==> config.mk <==
export PLATFORM = asap7
export DESIGN_NAME = wb_sram_responder
export DESIGN_NICKNAME = d
export VERILOG_FILES = /design/src/rtl/wb_sram_responder_pkg.sv /design/src/rtl/wb_burst_addr_gen.sv /design/src/rtl/wb_sram_responder.sv
export SDC_FILE = /design/constraint.sdc
export NUM_CORES = 1
export LEC_CHECK = 0
export ABC_AREA = 0
export BUFFER_PORTS_ARGS = -buffer_cell BUFx2_ASAP7_75t_R
export CAP_MARGIN = 20
export CORE_MARGIN = 1.5
export CORE_UTILIZATION = 40
export CORNER = BC
export CTS_CLUSTER_DIAMETER = 10
export CTS_CLUSTER_SIZE = 40
export DETAILED_ROUTE_END_ITERATION = 8
export MAX_ROUTING_LAYER = M5
export PLACE_DENSITY = 0.71
export SLEW_MARGIN = 15
export SYNTH_ARGS = -nofsm -noshare
export SYNTH_HDL_FRONTEND = slang
export SYNTH_SLANG_ARGS = --single-unit
==> constraint.sdc <==
# times in ps, capacitances in fF
create_clock -name i_clk -period 236 [get_ports i_clk]
set_input_delay 23.6 -clock i_clk [delete_from_list [all_inputs] [get_ports i_clk]]
set_output_delay 23.6 -clock i_clk [all_outputs]
set_load 5 [all_outputs]
==> src/rtl/wb_sram_responder_pkg.sv <==
// Shared types and constants for the Wishbone-to-SRAM responder.
package wb_sram_responder_pkg;

   localparam int WB_DATA_W   = 16;
   localparam int WB_SEL_BITS = 2;
   localparam int WB_ADDR_W   = 16;

   typedef enum logic [1:0] {
      ST_IDLE = 2'd0,
      ST_BEAT = 2'd1,
      ST_ERR  = 2'd2
   } state_e;

   typedef enum logic [1:0] {
      LEN_1 = 2'd0,
      LEN_4 = 2'd1,
      LEN_8 = 2'd2
   } burst_len_e;

   // Index of the final beat for each burst length.
   localparam logic [2:0] LAST_1 = 3'd0;
   localparam logic [2:0] LAST_4 = 3'd3;
   localparam logic [2:0] LAST_8 = 3'd7;

   // An 8-beat request wins when both flags are raised.
   function automatic burst_len_e decode_len(input logic b4, input logic b8);
      if (b8)
         return LEN_8;
      else if (b4)
         return LEN_4;
      else
         return LEN_1;
   endfunction

endpackage

==> src/rtl/wb_burst_addr_gen.sv <==
// Holds the burst start address, length and beat counter; produces the
// wrapped SRAM address of the current and the following beat.
module wb_burst_addr_gen
   import wb_sram_responder_pkg::*;
#(
   parameter int MEM_AW = 10
) (
   input  logic              i_clk,
   input  logic              i_rst,
   input  logic              load,
   input  logic [MEM_AW-1:0] start_addr,
   input  logic [1:0]        len_code,
   input  logic              advance,
   output logic [MEM_AW-1:0] cur_addr,
   output logic [MEM_AW-1:0] next_addr,
   output logic              last
);

   logic [MEM_AW-1:0] start_q;
   burst_len_e        len_q;
   logic [2:0]        cnt_q;
   logic [2:0]        cnt_nxt;

   // Address of beat k: only the low log2(L) bits move, so the burst
   // wraps inside its aligned block and keeps the upper bits.
   function automatic logic [MEM_AW-1:0] beat_addr(input logic [2:0] k);
      logic [MEM_AW-1:0] a;
      a = start_q;
      case (len_q)
         LEN_8:   a[2:0] = start_q[2:0] + k;
         LEN_4:   a[1:0] = start_q[1:0] + k[1:0];
         default: a = start_q;
      endcase
      return a;
   endfunction

   // Capture the burst on acceptance, then step once per completed beat.
   always_ff @(posedge i_clk or negedge i_rst) begin
      if (!i_rst) begin
         start_q <= '0;
         len_q   <= LEN_1;
         cnt_q   <= '0;
      end else if (load) begin
         start_q <= start_addr;
         len_q   <= burst_len_e'(len_code);
         cnt_q   <= '0;
      end else if (advance) begin
         cnt_q   <= cnt_nxt;
      end
   end

   // Current/next beat addresses and the final-beat flag.
   always_comb begin
      cnt_nxt   = cnt_q + 3'd1;
      cur_addr  = beat_addr(cnt_q);
      next_addr = beat_addr(cnt_nxt);
      case (len_q)
         LEN_8:   last = (cnt_q == LAST_8);
         LEN_4:   last = (cnt_q == LAST_4);
         default: last = (cnt_q == LAST_1);
      endcase
   end

endmodule

==> src/rtl/wb_sram_responder.sv <==
// Wishbone responder serving single and 4/8-beat wrapping bursts from a
// single-port synchronous SRAM; out-of-window requests get wb_err.
module wb_sram_responder
   import wb_sram_responder_pkg::*;
#(
   parameter int ADDR_W = WB_ADDR_W,
   parameter int MEM_AW = 10,
   parameter int BASE   = 0
) (
   input  logic                   i_clk,
   input  logic                   i_rst,
   input  logic                   wb_cyc,
   input  logic                   wb_stb,
   input  logic                   wb_we,
   input  logic [ADDR_W-1:0]      wb_adr,
   input  logic [WB_DATA_W-1:0]   wb_i_dat,
   input  logic [WB_SEL_BITS-1:0] wb_sel,
   input  logic                   wb_4_burst,
   input  logic                   wb_8_burst,
   output logic [WB_DATA_W-1:0]   wb_o_dat,
   output logic                   wb_ack,
   output logic                   wb_err,
   output logic                   wb_rty,
   output logic                   mem_en,
   output logic                   mem_we,
   output logic [WB_SEL_BITS-1:0] mem_wmask,
   output logic [MEM_AW-1:0]      mem_addr,
   output logic [WB_DATA_W-1:0]   mem_wdata,
   input  logic [WB_DATA_W-1:0]   mem_rdata
);

   localparam int HI_W = ADDR_W - MEM_AW;
   localparam logic [HI_W-1:0] BASE_HI = HI_W'(BASE);

   state_e            state_q;
   state_e            state_d;
   logic              we_q;
   logic              req;
   logic              hit;
   logic              load;
   logic              advance;
   logic [MEM_AW-1:0] cur_addr;
   logic [MEM_AW-1:0] next_addr;
   logic              last;
   burst_len_e        len_req;

   assign req     = wb_cyc & wb_stb;
   assign hit     = (wb_adr[ADDR_W-1:MEM_AW] == BASE_HI);
   assign load    = (state_q == ST_IDLE) & req & hit;
   assign advance = (state_q == ST_BEAT) & wb_cyc;
   assign len_req = decode_len(wb_4_burst, wb_8_burst);
   assign wb_rty  = 1'b0;

   wb_burst_addr_gen #(
      .MEM_AW(MEM_AW)
   ) u_addr_gen (
      .i_clk     (i_clk),
      .i_rst     (i_rst),
      .load      (load),
      .start_addr(wb_adr[MEM_AW-1:0]),
      .len_code  (len_req),
      .advance   (advance),
      .cur_addr  (cur_addr),
      .next_addr (next_addr),
      .last      (last)
   );

   // State register plus the direction latched at acceptance.
   always_ff @(posedge i_clk or negedge i_rst) begin
      if (!i_rst) begin
         state_q <= ST_IDLE;
         we_q    <= 1'b0;
      end else begin
         state_q <= state_d;
         if (load)
            we_q <= wb_we;
      end
   end

   // Next state: a dropped wb_cyc aborts a burst straight back to IDLE.
   always_comb begin
      state_d = state_q;
      case (state_q)
         ST_IDLE: begin
            if (req)
               state_d = hit ? ST_BEAT : ST_ERR;
         end
         ST_BEAT: begin
            if (!wb_cyc || last)
               state_d = ST_IDLE;
         end
         ST_ERR:  state_d = ST_IDLE;
         default: state_d = ST_IDLE;
      endcase
   end

   // Bus and SRAM outputs; everything is forced low while reset is held,
   // including the combinational read issue in IDLE.
   always_comb begin
      wb_o_dat  = '0;
      wb_ack    = 1'b0;
      wb_err    = 1'b0;
      mem_en    = 1'b0;
      mem_we    = 1'b0;
      mem_wmask = '0;
      mem_addr  = '0;
      mem_wdata = '0;
      if (i_rst) begin
         case (state_q)
            ST_IDLE: begin
               // Issue the first read now so data is ready on the first beat.
               if (req && hit && !wb_we) begin
                  mem_en   = 1'b1;
                  mem_addr = wb_adr[MEM_AW-1:0];
               end
            end
            ST_BEAT: begin
               if (wb_cyc) begin
                  wb_ack = 1'b1;
                  if (we_q) begin
                     mem_en    = 1'b1;
                     mem_we    = 1'b1;
                     mem_wmask = wb_sel;
                     mem_addr  = cur_addr;
                     mem_wdata = wb_i_dat;
                  end else begin
                     wb_o_dat = mem_rdata;
                     // Prefetch the following beat unless this is the last.
                     if (!last) begin
                        mem_en   = 1'b1;
                        mem_addr = next_addr;
                     end
                  end
               end
            end
            ST_ERR:  wb_err = 1'b1;
            default: ;
         endcase
      end
   end

endmodule

# Word-level counts from Yosys, hierarchy flattened
# Index checks and enable logic that the tools add are counted.
[word_totals]
reg_bits = 18
inputBits = 57
out_inout_bits = 49
elab_cells = 78
[classes]
add_sub_neg = 5
eq_ne = 8
mux = 46
bitwise = 4
reduce_logical = 10
[ops]
columns = ["op", "n"]
rows = [
  ["2-to-1 mux 16 bit", 8],
  ["2-to-1 mux 10 bit", 5],
  ["one-hot mux 10 bit (2 select lines)", 1],
  ["2-to-1 mux 1 bit", 17],
  ["2-to-1 mux 2 bit", 8],
  ["one-hot mux 2 bit (2 select lines)", 3],
  ["adder 3 bit", 2],
  ["zero test 6 bit", 1],
  ["2-to-1 mux 3 bit", 2],
  ["adder 2 bit", 2],
  ["AND 1 bit", 4],
  ["equality test 2 x 1 -> 1 bit (second input constant)", 2],
  ["equality test 2 bit (second input constant)", 2],
  ["one-hot mux 1 bit (2 select lines)", 2],
  ["adder 3 x 1 -> 3 bit (second input constant)", 1],
  ["equality test 3 x 2 -> 1 bit (second input constant)", 1],
  ["equality test 3 bit (second input constant)", 1],
  ["zero test 3 bit", 1],
  ["logical AND 1 bit", 2],
  ["zero test 1 bit", 2],
  ["zero test 2 bit", 1],
  ["inequality test 2 x 1 -> 1 bit (second input constant)", 1],
  ["inequality test 2 bit (second input constant)", 1],
  ["AND reduction 2 bit", 1],
  ["2 further kinds", 2],
]

# Logic depth before layout (Yosys ltp)
# Gate-level depths: netlist of run 1.
[logic_depth]
ltp_word = 8
depth_mapped = 8
depth_no_buf = 6

# Hierarchy
# From an unflattened synthesis of run 1, not the netlist that was laid out.
[unflattened]
hier_cells = 209
area_unflattened_um2 = 24.392
[modules_own_cells]
columns = ["mod", "n_inst", "cells_each", "area_per_inst_um2", "seq_area_each_um2"]
rows = [
  ["wb_burst_addr_gen", 1, 110, 14.347, 5.686],
  ["wb_sram_responder", 1, 99, 10.046, 1.137],
]

# Worst setup path after synthesis of run 1
# OpenSTA, ideal clock, no wires.
[synth_path]
path_kind = "register to output"
start = "register u_addr_gen.cnt_q[0]"
end = "output port mem_addr[1]"
t_arrival_ps = 182.0
required_time_ps = 212.4
setup_slack_ps = 30.4
path_stages_with_launch = 9
n_path_buf = 2
cell_sequence = "DFFASRHQNx1 > BUFx6f > AND4x1 > AO21x2 > AND3x1 > AO211x2 > BUFx6f > OA33x2 > NOR2x2"
[synth_between]
elab_chain_cells = 8
elab_cells_between_ends = 16
classes_between = "add/sub (5); eq/ne (2); mux (8); reduce/logical (1)"
[synth_rtl]
columns = ["element", "line_no", "rtl"]
rows = [
  ["from (decl)", "wb_burst_addr_gen.sv:21", "logic [2:0] cnt_q;"],
  ["from (signal assigned)", "wb_burst_addr_gen.sv:48", "cnt_q <= cnt_nxt;"],
  ["adder 3 x 1 -> 3 bit", "wb_burst_addr_gen.sv:54", "cnt_nxt = cnt_q + 3'd1;"],
  ["adder 3 bit or adder 2 bit (tied branches)", "wb_burst_addr_gen.sv:30, wb_burst_addr_gen.sv:31", ""],
  ["one-hot mux 2 bit (2 select lines)", "wb_burst_addr_gen.sv:29", "case (len_q)"],
  ["2-to-1 mux 10 bit", "wb_sram_responder.sv:129", "if (!last) begin"],
  ["2-to-1 mux 10 bit (*)", "wb_sram_responder.sv:120", "if (we_q) begin"],
  ["2-to-1 mux 10 bit (*)", "wb_sram_responder.sv:118", "if (wb_cyc) begin"],
  ["one-hot mux 10 bit (2 select lines) (*)", "wb_sram_responder.sv:109", "case (state_q)"],
  ["2-to-1 mux 10 bit (*)", "wb_sram_responder.sv:108", "if (i_rst) begin"],
  ["to (decl)", "wb_sram_responder.sv:27", "output logic [MEM_AW-1:0] mem_addr,"],
]
# Mark *: on every way between the ends. The rest lies on a longest branch, timed or not.

# Final worst setup path of run 1
[layout_path]
start = "register u_addr_gen.cnt_q[0]"
end = "output port mem_addr[6]"
[layout_between]
elab_chain_cells = 7
elab_cells_between_ends = 9
classes_between = "eq/ne (2); mux (6); reduce/logical (1)"
[layout_rtl]
columns = ["element", "line_no", "rtl"]
rows = [
  ["equality test 3 x 2 -> 1 bit, or another cell as far along", "wb_burst_addr_gen.sv:59", "LEN_4: last = (cnt_q == LAST_4);"],
  ["one-hot mux 1 bit (2 select lines) (*)", "wb_burst_addr_gen.sv:57", "case (len_q)"],
  ["2-to-1 mux 10 bit (*)", "wb_sram_responder.sv:129", ""],
  ["2-to-1 mux 10 bit (*)", "wb_sram_responder.sv:120", ""],
  ["2-to-1 mux 10 bit (*)", "wb_sram_responder.sv:118", ""],
  ["one-hot mux 10 bit (2 select lines) (*)", "wb_sram_responder.sv:109", ""],
  ["2-to-1 mux 10 bit (*)", "wb_sram_responder.sv:108", ""],
]
# Marks and branches as above.

==> results by group, run 1 <==
Power and ir drop
  – Pwr Total: 0.000324 W
  – Worst vdd rail ir drop: 2.79 mV
  – Pwr Density: about 9000 nW/um2
  – Leakage Power: 25.7 nW

Placed design
  – Placed insts: 361
  – DP HPWL: 524 um
  – Total placed instance area: 32.7 um2
  – Post-placement setup slack: 1.62 ps
  – Port Buf Inserts: 104
  – Weighted congestion at the end of routability-driven global placement: approximately 0.55

Clock network
  – Clock latency reported for the late side of the worst-skew pair: 33 ps
  – Clock transition at the registers of the reported paths: 23 ps
  – H-tree Lvls: 1
  – TritonCTS clock tree: built
  – Clock sinks: 18
  – Clock Tree Root: BUFx2
  – Buffers from clock root to sink, at most: 2
  – CTS buffer count: 3

Setup path
  – Slowest-stage cell, CP: DFFASRHQNx1
  – Maximum fanout encountered on the critical timing path: 8
  – Critical path launch point type: register
  – Critical path data required time: 212 ps
  – Critical Path Sink Type: output port
  – Arrival time at the worst endpoint: 228 ps
  – Crit-path most repeated cell: BUFx6f
  – Largest stage delay, worst path: 50 ps
  – Type of the setup path with the least slack: reg -> out
  – Critical Path, Cell by Cell: BUFx3 -> NOR2x2 -> AO21x2 -> AND3x1 -> AO211x2 -> BUFx6f -> OAI22x1 -> AND2x2 -> BUFx6f

Detailed routing
  – Drt drc: 0
  – Router iterations before antenna repair: 2
  – Total routed wirelength: 652 um
  – Number of vias in the routed layout: 2,173
  – ANT nets after route: 0
  – Vias per cell: 5.66
  – Detailed-route wire length per cell: 1.70 um
  – Iteration-0 DRC count of the detailed router: roughly 90

Job
  – Max-cap check violation count: 0

Synth
  – Leading register cell type out of synthesis: DFFASRHQNx1
  – Synthesis-stage register bit count: 18
  – Post-synth design cell area: 23.2 um2
  – Share of the yosys chip area belonging to registers: 0.295
  – Library cells used by synthesis: 34
  – Yosys warnings: 1
  – Share of synthesized registers carrying an async set or reset: 1.00
  – Instance count of the mapped netlist: 189
  – Mapped Avg Cell Area: ~0.12 um2

Global routing
  – Number of global-route vias before repair: 1,980
  – Residual overflow from global routing: 0
  – First-pass GRT wire length: slightly below 1 mm
  – Global routing usage summed across all routing layers: 0.0875
  – Pin count of the biggest net entering global routing: 21

Floorplanning
  – Area of the core region: 55.1 um2
  – Chip height: 10.6 um
  – Starting density of the core: 0.420
  – Ports: 106
  – Placement row count: 27
  – Area of the die: 113 um2
  – Width of the chip: 10.6 um

Timing
  – Final clock period utilization by the worst path: 1.07
  – Shortest period the worst path allows: ~250 ps
  – Final setup skew: 2.38 ps
  – Slew Limit Headroom: 0.843
  – Fmax: 3970 MHz
  – Post-Route Hold Slack: between 2 and 2.5 ps
  – Final Hold Fails: 0
  – Setup repair after global routing missed its margin: yes
  – Slew of the pin with the lowest slew margin: 50.2 ps
  – Max-slew violation count: 0
  – Min setup slack post-route: -15.9 ps
  – Final setup fails: 11

Cells and area
  – Most common cell after layout, fill and taps aside: BUFx2
  – Layout Cell Area excl Fill: 35.8 um2
  – Number of antenna cells inserted: 0
  – Number of nets at the end of the flow: 389
  – Count of fill cells added during filler insertion: 313
  – Area added between synthesis and finish: 54.5%
  – Count of placed standard cells in the final layout, fillers left out: 384
  – Commonest cells after routing, fill and taps aside: 99 x BUFx2, 47 x AND2x2, 25 x BUFx3
  – Share of final-layout standard cells stronger than drive strength 1: 0.679

Run status
  – Violations in the final reports: setup timing
  – Status: finished, violations left

Min path
  – Hold crit path type: in -> reg
-- layout make-up --
type	instances	area, um2	area share
clock buffers	3	0.219	0.00611
inverters	19	0.860	0.0241
flip-flops and latches	18	6.82	0.191
well taps	54	1.57	0.0440
tie cells	19	0.831	0.0232
repair buffers	136	11.4	0.318
multi-input cells	135	14.1	0.394
-- flip-flops by register name (all words and copies together), names as in the netlist --
name	cells
state_q	2
u_addr_gen.cnt_q	3
u_addr_gen.len_q	2
u_addr_gen.start_q	10
we_q	1
-- timing repair --
item	4_1_cts	5_1_grt
hold buffers	3	0
pin swaps	12	9
endpoints found under the hold margin	7	0
setup endpoints to repair	29	12
resized for setup	38	2
setup buffers	13	4
-- synthesized netlist by cell type (4+ instances only) --
library cell	instances	area, um2
INVx1	19	0.831
NAND2x1	12	1.05
AO21x1	5	0.437
BUFx2	8	0.583
NOR2x1	4	0.350
AND3x1	10	0.875
OAI22x1	7	1.02
XNOR2x2	6	0.962
DFFASRHQNx1	18	6.82
OA21x2	14	1.43
AND2x2	47	4.11
-- cell families after synthesis --
kind of cell    after synthesis  synth area share
other cells                   2           0.00378
simple gates                 87             0.341
flops                        18             0.295
buf+inv                      34             0.100
compound gates               38             0.194
fa+ha+maj                     2            0.0113
xor+xnor                      8            0.0554
-- worst max-delay path, delay by kind of cell, from the launching register on --
kind / cells / cell delay, ps
AO/OA/AOI/OAI: 3 / 46
buffers and inverters: 3 / 50
flip-flops: 1 / 50
AND/OR/NAND/NOR: 3 / 45
-- metrics by stage --
step | TNS [ps] | util
3_3_place_gp | 0 | 0.593
5_1_grt | -225 | 0.649
6_report | -156 | 0.649
2_1_floorplan | 0 | -
4_1_cts | -133 | 0.641
3_5_place_dp | 0 | 0.593
-- worst paths after layout --
check	start	to	slack, ps	cells past startpoint
worst max-delay path	u_addr_gen.cnt_q[0]$_DFFE_PN0P_	mem_addr[6]	-16	9
max in group asynchronous	i_rst	u_addr_gen.start_q[0]$_DFFE_PN0P_	180	4
worst min-delay path	wb_8_burst	u_addr_gen.len_q[1]$_DFFE_PN0P_	2	2
min in group asynchronous	i_rst	we_q$_DFFE_PN0P_	10	3
worst max register to register	state_q[0]$_DFFE_PN0P_	u_addr_gen.len_q[0]$_DFFE_PN0P_	12	9
worst min register to register	u_addr_gen.start_q[4]$_DFFE_PN0P_	u_addr_gen.start_q[4]$_DFFE_PN0P_	52	2
-- routing by layer --
layer  routed length (um)  vias to the layer above  track usage
M1                      -                      875            -
M6                      0                        0            -
M3                    252                      147        0.108
M2                    274                     1123        0.166
M7                      0                        -            -
M4                     93                       28       0.0335
M5                     31                        0       0.0242
-- power breakdown --
part	leakage, nW	internal, W	switching [W]
registers	2.19	0.000109	0.0000120
logic	23.4	0.0000875	0.0000623
clock network	0.130	0.0000174	0.0000359
total	25.7	0.000214	0.000110
No activity file was read; power rests on OpenSTA's default activity.
==> run 2: changes to the inputs <==
- ABC_AREA: 0 -> 1
- PLACE_DENSITY: 0.71 -> 0.7
==> run 2 against run 1 <==
The run still ends with setup timing unresolved; synthesized cell count is 17% higher; highest routed layer unchanged; critical path type unchanged; fmax is 2.8% higher; wire length is 12% higher; global-route usage is 0.70 points higher; cell count is 13% higher; utilization is 2.1 points lower; die area is 7.1% higher; largest cell class unchanged; sequential share of layout area is 1.6 points lower; combinational power is 18% lower; synthesized area is 10% higher; non-clock buffer count is 10 higher; clock power is 39% higher.
==> results by group, run 2 <==
Run status
  – Status: finished, violations left (unchanged)
  – Violations in the final reports: setup timing (unchanged)

Detailed routing
  – Detailed-route wire length per cell: 1.68 um (was 1.70 um)
  – Routed wl M4: 67 um (was 93 um)
  – Number of vias in the routed layout: 2,456 (was 2,173)
  – Drt drc: 0 (unchanged)
  – Total routed wirelength: 728 um (was 652 um)
  – Iteration-0 DRC count of the detailed router: 21 (was 89)
  – Vias per cell: 5.67 (was 5.66)
  – ANT nets after route: 0 (unchanged)
  – Router iterations before antenna repair: 2 (unchanged)
  – M2 WL: 283 um (was 274 um)
  – DR WL M3: 333 um (was 252 um)

Timing
  – Max-slew violation count: 0 (unchanged)
  – Fmax: 4080 MHz (was 3970 MHz)
  – Slew of the pin with the lowest slew margin: 82.5 ps (was 50.2 ps)
  – Final setup skew: 2.60 ps (was 2.38 ps)
  – Shortest period the worst path allows: 245 ps (was 252 ps)
  – Setup repair after global routing missed its margin: yes (unchanged)
  – Min setup slack post-route: -9.03 ps (was -15.9 ps)
  – Final setup fails: 11 (unchanged)
  – Final Hold Fails: 0 (unchanged)
  – Final clock period utilization by the worst path: 1.04 (was 1.07)
  – Slew Limit Headroom: 0.742 (was 0.843)

Synth
  – Largest area contributor in the netlist: DFFASRHQNx1 (unchanged)
  – Mapped Avg Cell Area: 0.115 um2 (was 0.123 um2)
  – Synth cell count leaders: 29 x AND3x1, 26 x AND2x2, 23 x INVx1 (was 47 x AND2x2, 19 x INVx1, 18 x DFFASRHQNx1)
  – Count leader, synth: AND3x1 (was AND2x2)
  – Area fraction of the dominant cell type after synthesis: 0.268 (was 0.295)
  – Instance count of the mapped netlist: 222 (was 189)
  – Share of the yosys chip area belonging to registers: 0.268 (was 0.295)
  – Synthesis-stage register bit count: 18 (unchanged)
  – Main area contributors after synthesis: DFFASRHQNx1 27%, AND3x1 10%, AND2x2 8.9% (was DFFASRHQNx1 29%, AND2x2 18%, OA21x2 6.2%)
  – Share of synthesized registers carrying an async set or reset: 1.00 (unchanged)
  – Library cells used by synthesis: 26 (was 34)
  – Post-synth design cell area: 25.5 um2 (was 23.2 um2)
  – Leading register cell type out of synthesis: DFFASRHQNx1 (unchanged)
  – Yosys warnings: 1 (unchanged)

Clock network
  – H-tree Lvls: 1 (unchanged)
  – Clock latency reported for the late side of the worst-skew pair: 34 ps (was 33 ps)
  – CTS buffer count: 3 (unchanged)
  – Clock sinks: 18 (unchanged)
  – TritonCTS clock tree: built (unchanged)
  – Clock Tree Root: BUFx2 (unchanged)
  – Clock transition at the registers of the reported paths: 25 ps (was 23 ps)
  – Buffers from clock root to sink, at most: 2 (unchanged)

Job
  – Max-cap check violation count: 0 (unchanged)

Placed design
  – Total placed instance area: 35.2 um2 (was 32.7 um2)
  – Port Buf Inserts: 104 (unchanged)
  – DP HPWL: 590 um (was 524 um)
  – Weighted congestion at the end of routability-driven global placement: 0.560 (was 0.555)
  – Placed insts: 400 (was 361)

Cells and area
  – Commonest cells after routing, fill and taps aside: 99 x BUFx2, 40 x BUFx3, 29 x AND3x1 (was 99 x BUFx2, 47 x AND2x2, 25 x BUFx3)
  – Area added between synthesis and finish: 53.2% (was 54.5%)
  – Top flop regs: u_addr_gen.start_q x10, u_addr_gen.cnt_q x3 (unchanged)
  – Count of fill cells added during filler insertion: 367 (was 313)
  – Max reg flops: 10 (unchanged)
  – Final core utilization: 0.628 (was 0.649)
  – Most common cell after layout, fill and taps aside: BUFx2 (unchanged)
  – Number of antenna cells inserted: 0 (unchanged)
  – Count of placed standard cells in the final layout, fillers left out: 433 (was 384)
  – Layout Cell Area excl Fill: 39.0 um2 (was 35.8 um2)
  – Largest register by flop count: u_addr_gen.start_q (unchanged)
  – Share of final-layout standard cells stronger than drive strength 1: 0.533 (was 0.679)
  – Number of nets at the end of the flow: 433 (was 389)

Power and ir drop
  – NetSw: 0.000105 W (was 0.000110 W)
  – Part of the total power dissipated in the clock network: 0.257 (was 0.165)
  – Register share of total power: 0.315 (was 0.373)
  – Leakage Power: 26.9 nW (was 25.7 nW)
  – Pwr Density: 7390 nW/um2 (was 9060 nW/um2)
  – Switching power share of the total: 0.364 (was 0.340)
  – Worst vdd rail ir drop: 2.36 mV (was 2.79 mV)
  – Cell Int Power: 0.000183 W (was 0.000214 W)
  – Combinational power share: 0.428 (was 0.462)

Floorplanning
  – Width of the chip: 11.0 um (was 10.6 um)
  – Chip height: 11.0 um (was 10.6 um)
  – Area of the core region: 62.2 um2 (was 55.1 um2)
  – Ports: 106 (unchanged)
  – Placement row count: 29 (was 27)
  – Area of the die: 121 um2 (was 113 um2)
  – Starting density of the core: 0.410 (was 0.420)

Setup path
  – Critical Path, Cell by Cell: BUFx3 -> NOR2x2 -> XOR2x2 -> INVx2 -> NAND2x2 -> INVx2 -> OAI21x1 -> NAND2x1 -> AOI21x1 -> OAI21x1 -> BUFx3 (was BUFx3 -> NOR2x2 -> AO21x2 -> AND3x1 -> AO211x2 -> BUFx6f -> OAI22x1 -> AND2x2 -> BUFx6f)
  – Arrival time at the worst endpoint: 221 ps (was 228 ps)
  – Logic depth of the worst register-to-register path: 8 (was 9)
  – Largest stage delay, worst path: 46 ps (was 50 ps)
  – Critical path data required time: 212 ps (about the same)
  – Type of the setup path with the least slack: reg -> out (unchanged)
  – Cell type group with the largest total delay on the critical path: buffers and inverters (unchanged)
  – Critical path launch point type: register (unchanged)
  – Critical Path Sink Type: output port (unchanged)
  – Worst reg-to-reg setup slack: 42 ps (was 12 ps)
  – Startpoint of the most critical register-to-register path: state_q[1]$_DFFE_PN0P_ (was state_q[0]$_DFFE_PN0P_)
  – Maximum fanout encountered on the critical timing path: 3 (was 8)
  – Buf/Inv on CP: 4 (was 3)
  – Capture point of the worst reg-to-reg path: u_addr_gen.cnt_q[2]$_DFFE_PN0P_ (was u_addr_gen.len_q[0]$_DFFE_PN0P_)
  – Slowest-stage cell, CP: DFFASRHQNx1 (unchanged)
  – First element of the critical path: u_addr_gen.cnt_q[1]$_DFFE_PN0P_ (was u_addr_gen.cnt_q[0]$_DFFE_PN0P_)
  – Critical Path Sink: mem_addr[2] (was mem_addr[6])
  – CP Depth: 11 (was 9)

Global routing
  – Number of global-route vias before repair: 2,379 (was 1,980)
  – Global routing usage summed across all routing layers: 0.0945 (was 0.0875)
  – Residual overflow from global routing: 0 (unchanged)
  – First-pass GRT wire length: 1.17 mm (was 979 um)
  – Pin count of the biggest net entering global routing: 21 (unchanged)

Min path
  – Hold crit path type: in -> reg (unchanged)
## run 2: through the flow
| step | hold slack, ps | TNS, ps | setup WS (ps) | power [W] |
|---|---|---|---|---|
| floorplan | 6.70 | 0 | 39.9 | 0.000166 |
| finish | 0.675 | -78.4 | -9.03 | 0.000288 |
| CTS | 0.934 | -59.5 | -8.45 | 0.000287 |
| detailed placement | 26.2 | 0 | 14.1 | 0.000197 |
| global route | 0.289 | -151 | -16.8 | 0.000297 |
| global placement | 25.9 | 0 | 15.7 | 0.000196 |
## run 2: power by group through the flow
stage               Clock (W)  Sequential (W)  Combinational (W)
finish              0.0000740       0.0000909           0.000123
global route        0.0000765       0.0000914           0.000129
CTS                 0.0000741       0.0000908           0.000122
detailed placement          0       0.0000963           0.000101
global placement            0       0.0000960           0.000100
floorplan                   0       0.0000927          0.0000732
## run 2: what timing repair did
item,4_1_cts,5_1_grt
setup buffers,24,2
endpoints found under the setup margin,29,29
endpoints found under the hold margin,2,0
hold buffers,3,0
pin swaps,11,5
resized for setup,20,5
## run 2: area by class of cell
cell class                      instances  area, um2  area share
Multi-Input combinational cell        159       16.0       0.409
Timing Repair Buffer                  146       11.9       0.306
Sequential cell                        18       6.82       0.175
Tap cell                               58       1.69      0.0433
Inverter                               29       1.39      0.0355
Tie cell                               19      0.831      0.0213
Clock buffer                            4      0.394      0.0101
## run 2: worst min path at each step
stage | start | cells after the start | slack [ps] | to
after CTS | wb_8_burst | 3 | 0.9 | u_addr_gen.len_q[1]$_DFFE_PN0P_
after global routing | wb_8_burst | 3 | 0.3 | u_addr_gen.len_q[1]$_DFFE_PN0P_
final | wb_8_burst | 3 | 0.7 | u_addr_gen.len_q[1]$_DFFE_PN0P_
after detailed placement | i_rst | 1 | 26 | u_addr_gen.start_q[2]$_DFFE_PN0P_
after floorplan | i_rst | 0 | 7 | state_q[0]$_DFFE_PN0P_
after global placement | i_rst | 1 | 26 | u_addr_gen.start_q[2]$_DFFE_PN0P_
## run 2: layer usage
layer  global-route usage  part of all wire  vias to the layer above
M7                      -                 0                        -
M1                      -                 -                      997
M2                  0.165              0.39                     1260
M4                 0.0227             0.092                       49
M3                  0.137              0.46                      150
M5                 0.0299             0.059                        0
M6                      -                 0                        0
## run 2: cells by family (layout without fill, tap and decap cells)
group | Yosys count | count (layout) | share of synthesized area
and+or+nand+nor | 100 | 100 | 0.364
AOI/OAI and AO/OA | 53 | 53 | 0.219
buffers and inverters | 43 | 179 | 0.108
DFF | 18 | 18 | 0.268
xor gates and xnor gates | 6 | 6 | 0.0378
other | 2 | 19 | 0.00343
## run 2: worst register-to-register path: cells and delay by family (launching register included)
family / cells / stage delay [ps]
AND/OR/NAND/NOR: 4 / 61
AO/OA/AOI/OAI: 1 / 19
buffers and inverters: 3 / 55
flip-flops: 1 / 49
==> run 3: changes to the inputs <==
- ABC_AREA: 1 -> 0
- CELL_PAD_IN_SITES_DETAIL_PLACEMENT: unset -> 2
- CELL_PAD_IN_SITES_GLOBAL_PLACEMENT: unset -> 2
- CORE_UTILIZATION: 40 -> 26
- HOLD_SLACK_MARGIN: unset -> 8.0
- PLACE_DENSITY: 0.7 -> 0.8
==> run 3 against run 2 <==
The flow still finishes with violations (setup timing); critical path type unchanged; largest cell class unchanged; clock skew down 0.15 ps; critical endpoint is now mem_addr[4]; first-iteration DRC count rose to 2.6 times the previous value; critical path depth is 2 lower.
==> results by group, run 3 (synthesis results as in run 1) <==
Setup path
  – Arrival time at the worst endpoint: 235 ps (was 221 ps)
  – Critical path data required time: 212 ps (about the same)
  – Critical path launch point type: register (unchanged)
  – Startpoint of the most critical register-to-register path: state_q[0]$_DFFE_PN0P_ (was state_q[1]$_DFFE_PN0P_)
  – Largest stage delay, worst path: 54 ps (was 46 ps)
  – Cell type group with the largest total delay on the critical path: flip-flops (was buffers and inverters)
  – First element of the critical path: u_addr_gen.cnt_q[0]$_DFFE_PN0P_ (was u_addr_gen.cnt_q[1]$_DFFE_PN0P_)
  – Type of the setup path with the least slack: reg -> out (unchanged)
  – Maximum fanout encountered on the critical timing path: 4 (was 3)
  – Critical Path Sink Type: output port (unchanged)
  – Slowest-stage cell, CP: DFFASRHQNx1 (unchanged)
  – Critical Path, Cell by Cell: BUFx3 -> NOR2x2 -> AO21x2 -> AND3x1 -> AO211x2 -> BUFx6f -> OAI22x1 -> AND2x2 -> BUFx6f (was BUFx3 -> NOR2x2 -> XOR2x2 -> INVx2 -> NAND2x2 -> INVx2 -> OAI21x1 -> NAND2x1 -> AOI21x1 -> OAI21x1 -> BUFx3)
  – Buf/Inv on CP: 3 (was 4)
  – Crit-path most repeated cell: BUFx6f

Run status
  – Violations in the final reports: setup timing (unchanged)
  – Status: finished, violations left (unchanged)

Timing
  – Fmax: 3860 MHz (was 4080 MHz)
  – Slew Limit Headroom: 0.802 (was 0.742)
  – Setup repair after global routing missed its margin: yes (unchanged)
  – Shortest period the worst path allows: 259 ps (was 245 ps)
  – Slew of the pin with the lowest slew margin: 63.4 ps (was 82.5 ps)
  – Final setup fails: 36 (was 11)
  – Final clock period utilization by the worst path: 1.10 (was 1.04)
  – Max-slew violation count: 0 (unchanged)
  – Min setup slack post-route: -22.9 ps (was -9.03 ps)
  – Final setup skew: 2.46 ps (was 2.60 ps)
  – Final Hold Fails: 0 (unchanged)

Cells and area
  – Max reg flops: 10 (unchanged)
  – Count of placed standard cells in the final layout, fillers left out: 415 (was 433)
  – Area added between synthesis and finish: 64.4% (was 53.2%)
  – Number of antenna cells inserted: 0 (unchanged)
  – Commonest cells after routing, fill and taps aside: 75 x BUFx2, 63 x BUFx3, 47 x AND2x2 (was 99 x BUFx2, 40 x BUFx3, 29 x AND3x1)
  – Top flop regs: u_addr_gen.start_q x10, u_addr_gen.cnt_q x3 (unchanged)
  – Largest register by flop count: u_addr_gen.start_q (unchanged)
  – Count of fill cells added during filler insertion: 612 (was 367)
  – Most common cell after layout, fill and taps aside: BUFx2 (unchanged)
  – Share of final-layout standard cells stronger than drive strength 1: 0.695 (was 0.533)
  – Number of nets at the end of the flow: 406 (was 433)

Min path
  – Hold crit path type: in -> reg (unchanged)
  – Startpoint of the lowest-slack hold path: wb_4_burst (was wb_8_burst)

Placed design
  – Placed insts: 378 (was 400)
  – DP HPWL: 655 um (was 590 um)
  – Port Buf Inserts: 104 (unchanged)
  – Weighted congestion at the end of routability-driven global placement: 0.546 (was 0.560)

Job
  – Max-cap check violation count: 0 (unchanged)

Floorplanning
  – Placement row count: 34 (was 29)
  – Width of the chip: 12.4 um (was 11.0 um)
  – Starting density of the core: 0.268 (was 0.410)
  – Area of the core region: 86.3 um2 (was 62.2 um2)
  – Chip height: 12.4 um (was 11.0 um)
  – Area of the die: 155 um2 (was 121 um2)
  – Ports: 106 (unchanged)

Clock network
  – CTS buffer count: 3 (unchanged)
  – Buffers from clock root to sink, at most: 2 (unchanged)
  – H-tree Lvls: 1 (unchanged)
  – Clock transition at the registers of the reported paths: 24 ps (was 25 ps)
  – Clock Tree Root: BUFx2 (unchanged)
  – Clock latency reported for the late side of the worst-skew pair: 33 ps (was 34 ps)
  – Clock sinks: 18 (unchanged)
  – TritonCTS clock tree: built (unchanged)

Global routing
  – Global routing usage summed across all routing layers: 0.0838 (was 0.0945)
  – Pin count of the biggest net entering global routing: 28 (was 21)
  – First-pass GRT wire length: 1.26 mm (was 1.17 mm)
  – Number of global-route vias before repair: 2,386 (was 2,379)
  – Residual overflow from global routing: 0 (unchanged)

Detailed routing
  – Detailed-route wire length per cell: 2.10 um (was 1.68 um)
  – Drt drc: 0 (unchanged)
  – Vias per cell: 5.47 (was 5.67)
  – ANT nets after route: 0 (unchanged)
  – Total routed wirelength: 873 um (was 728 um)
  – Number of vias in the routed layout: 2,271 (was 2,456)
  – Router iterations before antenna repair: 3 (was 2)
  – Iteration-0 DRC count of the detailed router: 55 (was 21)

Power and ir drop
  – Part of the total power dissipated in the clock network: 0.165 (was 0.257)
  – Pwr Density: 8760 nW/um2 (was 7390 nW/um2)
  – Cell Int Power: 0.000218 W (was 0.000183 W)
  – Worst vdd rail ir drop: 2.87 mV (was 2.36 mV)
  – NetSw: 0.000115 W (was 0.000105 W)
  – Pwr Total: 0.000333 W (was 0.000288 W)
  – Switching power share of the total: 0.345 (was 0.364)
  – Combinational power share: 0.471 (was 0.428)
  – Register share of total power: 0.364 (was 0.315)
  – Leakage Power: 28.1 nW (was 26.9 nW)
## run 3: path summary, 6_finish.rpt
kind / depth (start not counted) / slack (ps) / endpoint
setup / recovery: 9 / -23 / mem_addr[4]
hold / removal: 3 / 9 / u_addr_gen.len_q[0]$_DFFE_PN0P_
setup reg to reg: 8 / 16 / u_addr_gen.len_q[0]$_DFFE_PN0P_
hold reg to reg: 2 / 52 / u_addr_gen.start_q[8]$_DFFE_PN0P_
max in group asynchronous: 3 / 206 / u_addr_gen.start_q[2]$_DFFE_PN0P_
min in group asynchronous: 3 / 10 / u_addr_gen.cnt_q[2]$_DFFE_PN0P_
## run 3: worst register-to-register path: cells and delay by family, from the launching register on
kind	cells	stage delay (ps)
buffers and inverters	4	78
AND/OR/NAND/NOR	3	73
flip-flops	1	46
AO/OA/AOI/OAI	1	12
## run 3: what timing repair did
item	4_1_cts	5_1_grt
hold buffers	13	0
endpoints found under the hold margin	20	0
gates resized for setup	33	49
pin swaps	18	6
gates cloned	0	3
setup buffers	16	3
setup endpoints to repair	11	46
## run 3: through the flow
stage	instance area (um2)	setup slack (ps)	TNS (ps)	hold WS (ps)	utilization
CTS	36.8	-20.1	-174	8.07	0.427
global route	38.1	-30.3	-553	8.70	0.441
finish	38.1	-22.9	-236	8.74	0.441
floorplan	23.9	30.4	0	6.70	-
global placement	33.4	6.19	0	29.1	0.387
detailed placement	33.4	4.06	0	29.1	0.387
## run 3: layer usage
metal | GRT usage | vias up | wire [um]
M3 | 0.127 | 130 | 384
M5 | 0.0132 | 0 | 22
M1 | - | 909 | -
M7 | - | - | 0
M4 | 0.0364 | 20 | 117
M6 | - | 0 | 0
M2 | 0.137 | 1212 | 348
## run 3: power groups by stage
stage / sequential, W / combinational (W) / clock, W
2_1_floorplan: 0.000120 / 0.0000981 / 0
3_3_place_gp: 0.000128 / 0.000123 / 0
3_5_place_dp: 0.000129 / 0.000124 / 0
5_1_grt: 0.000122 / 0.000163 / 0.0000583
4_1_cts: 0.000121 / 0.000152 / 0.0000547
6_report: 0.000121 / 0.000157 / 0.0000550
## run 3: final cells by class
type                            instances  area, um2  share of cell area
Clock buffer                            3      0.219             0.00575
Inverter                               19      0.846              0.0222
Multi-Input combinational cell        135       14.0               0.367
Sequential cell                        18       6.82               0.179
Tap cell                               68       1.98              0.0521
Tie cell                               19      0.831              0.0218
Timing Repair Buffer                  153       13.4               0.352
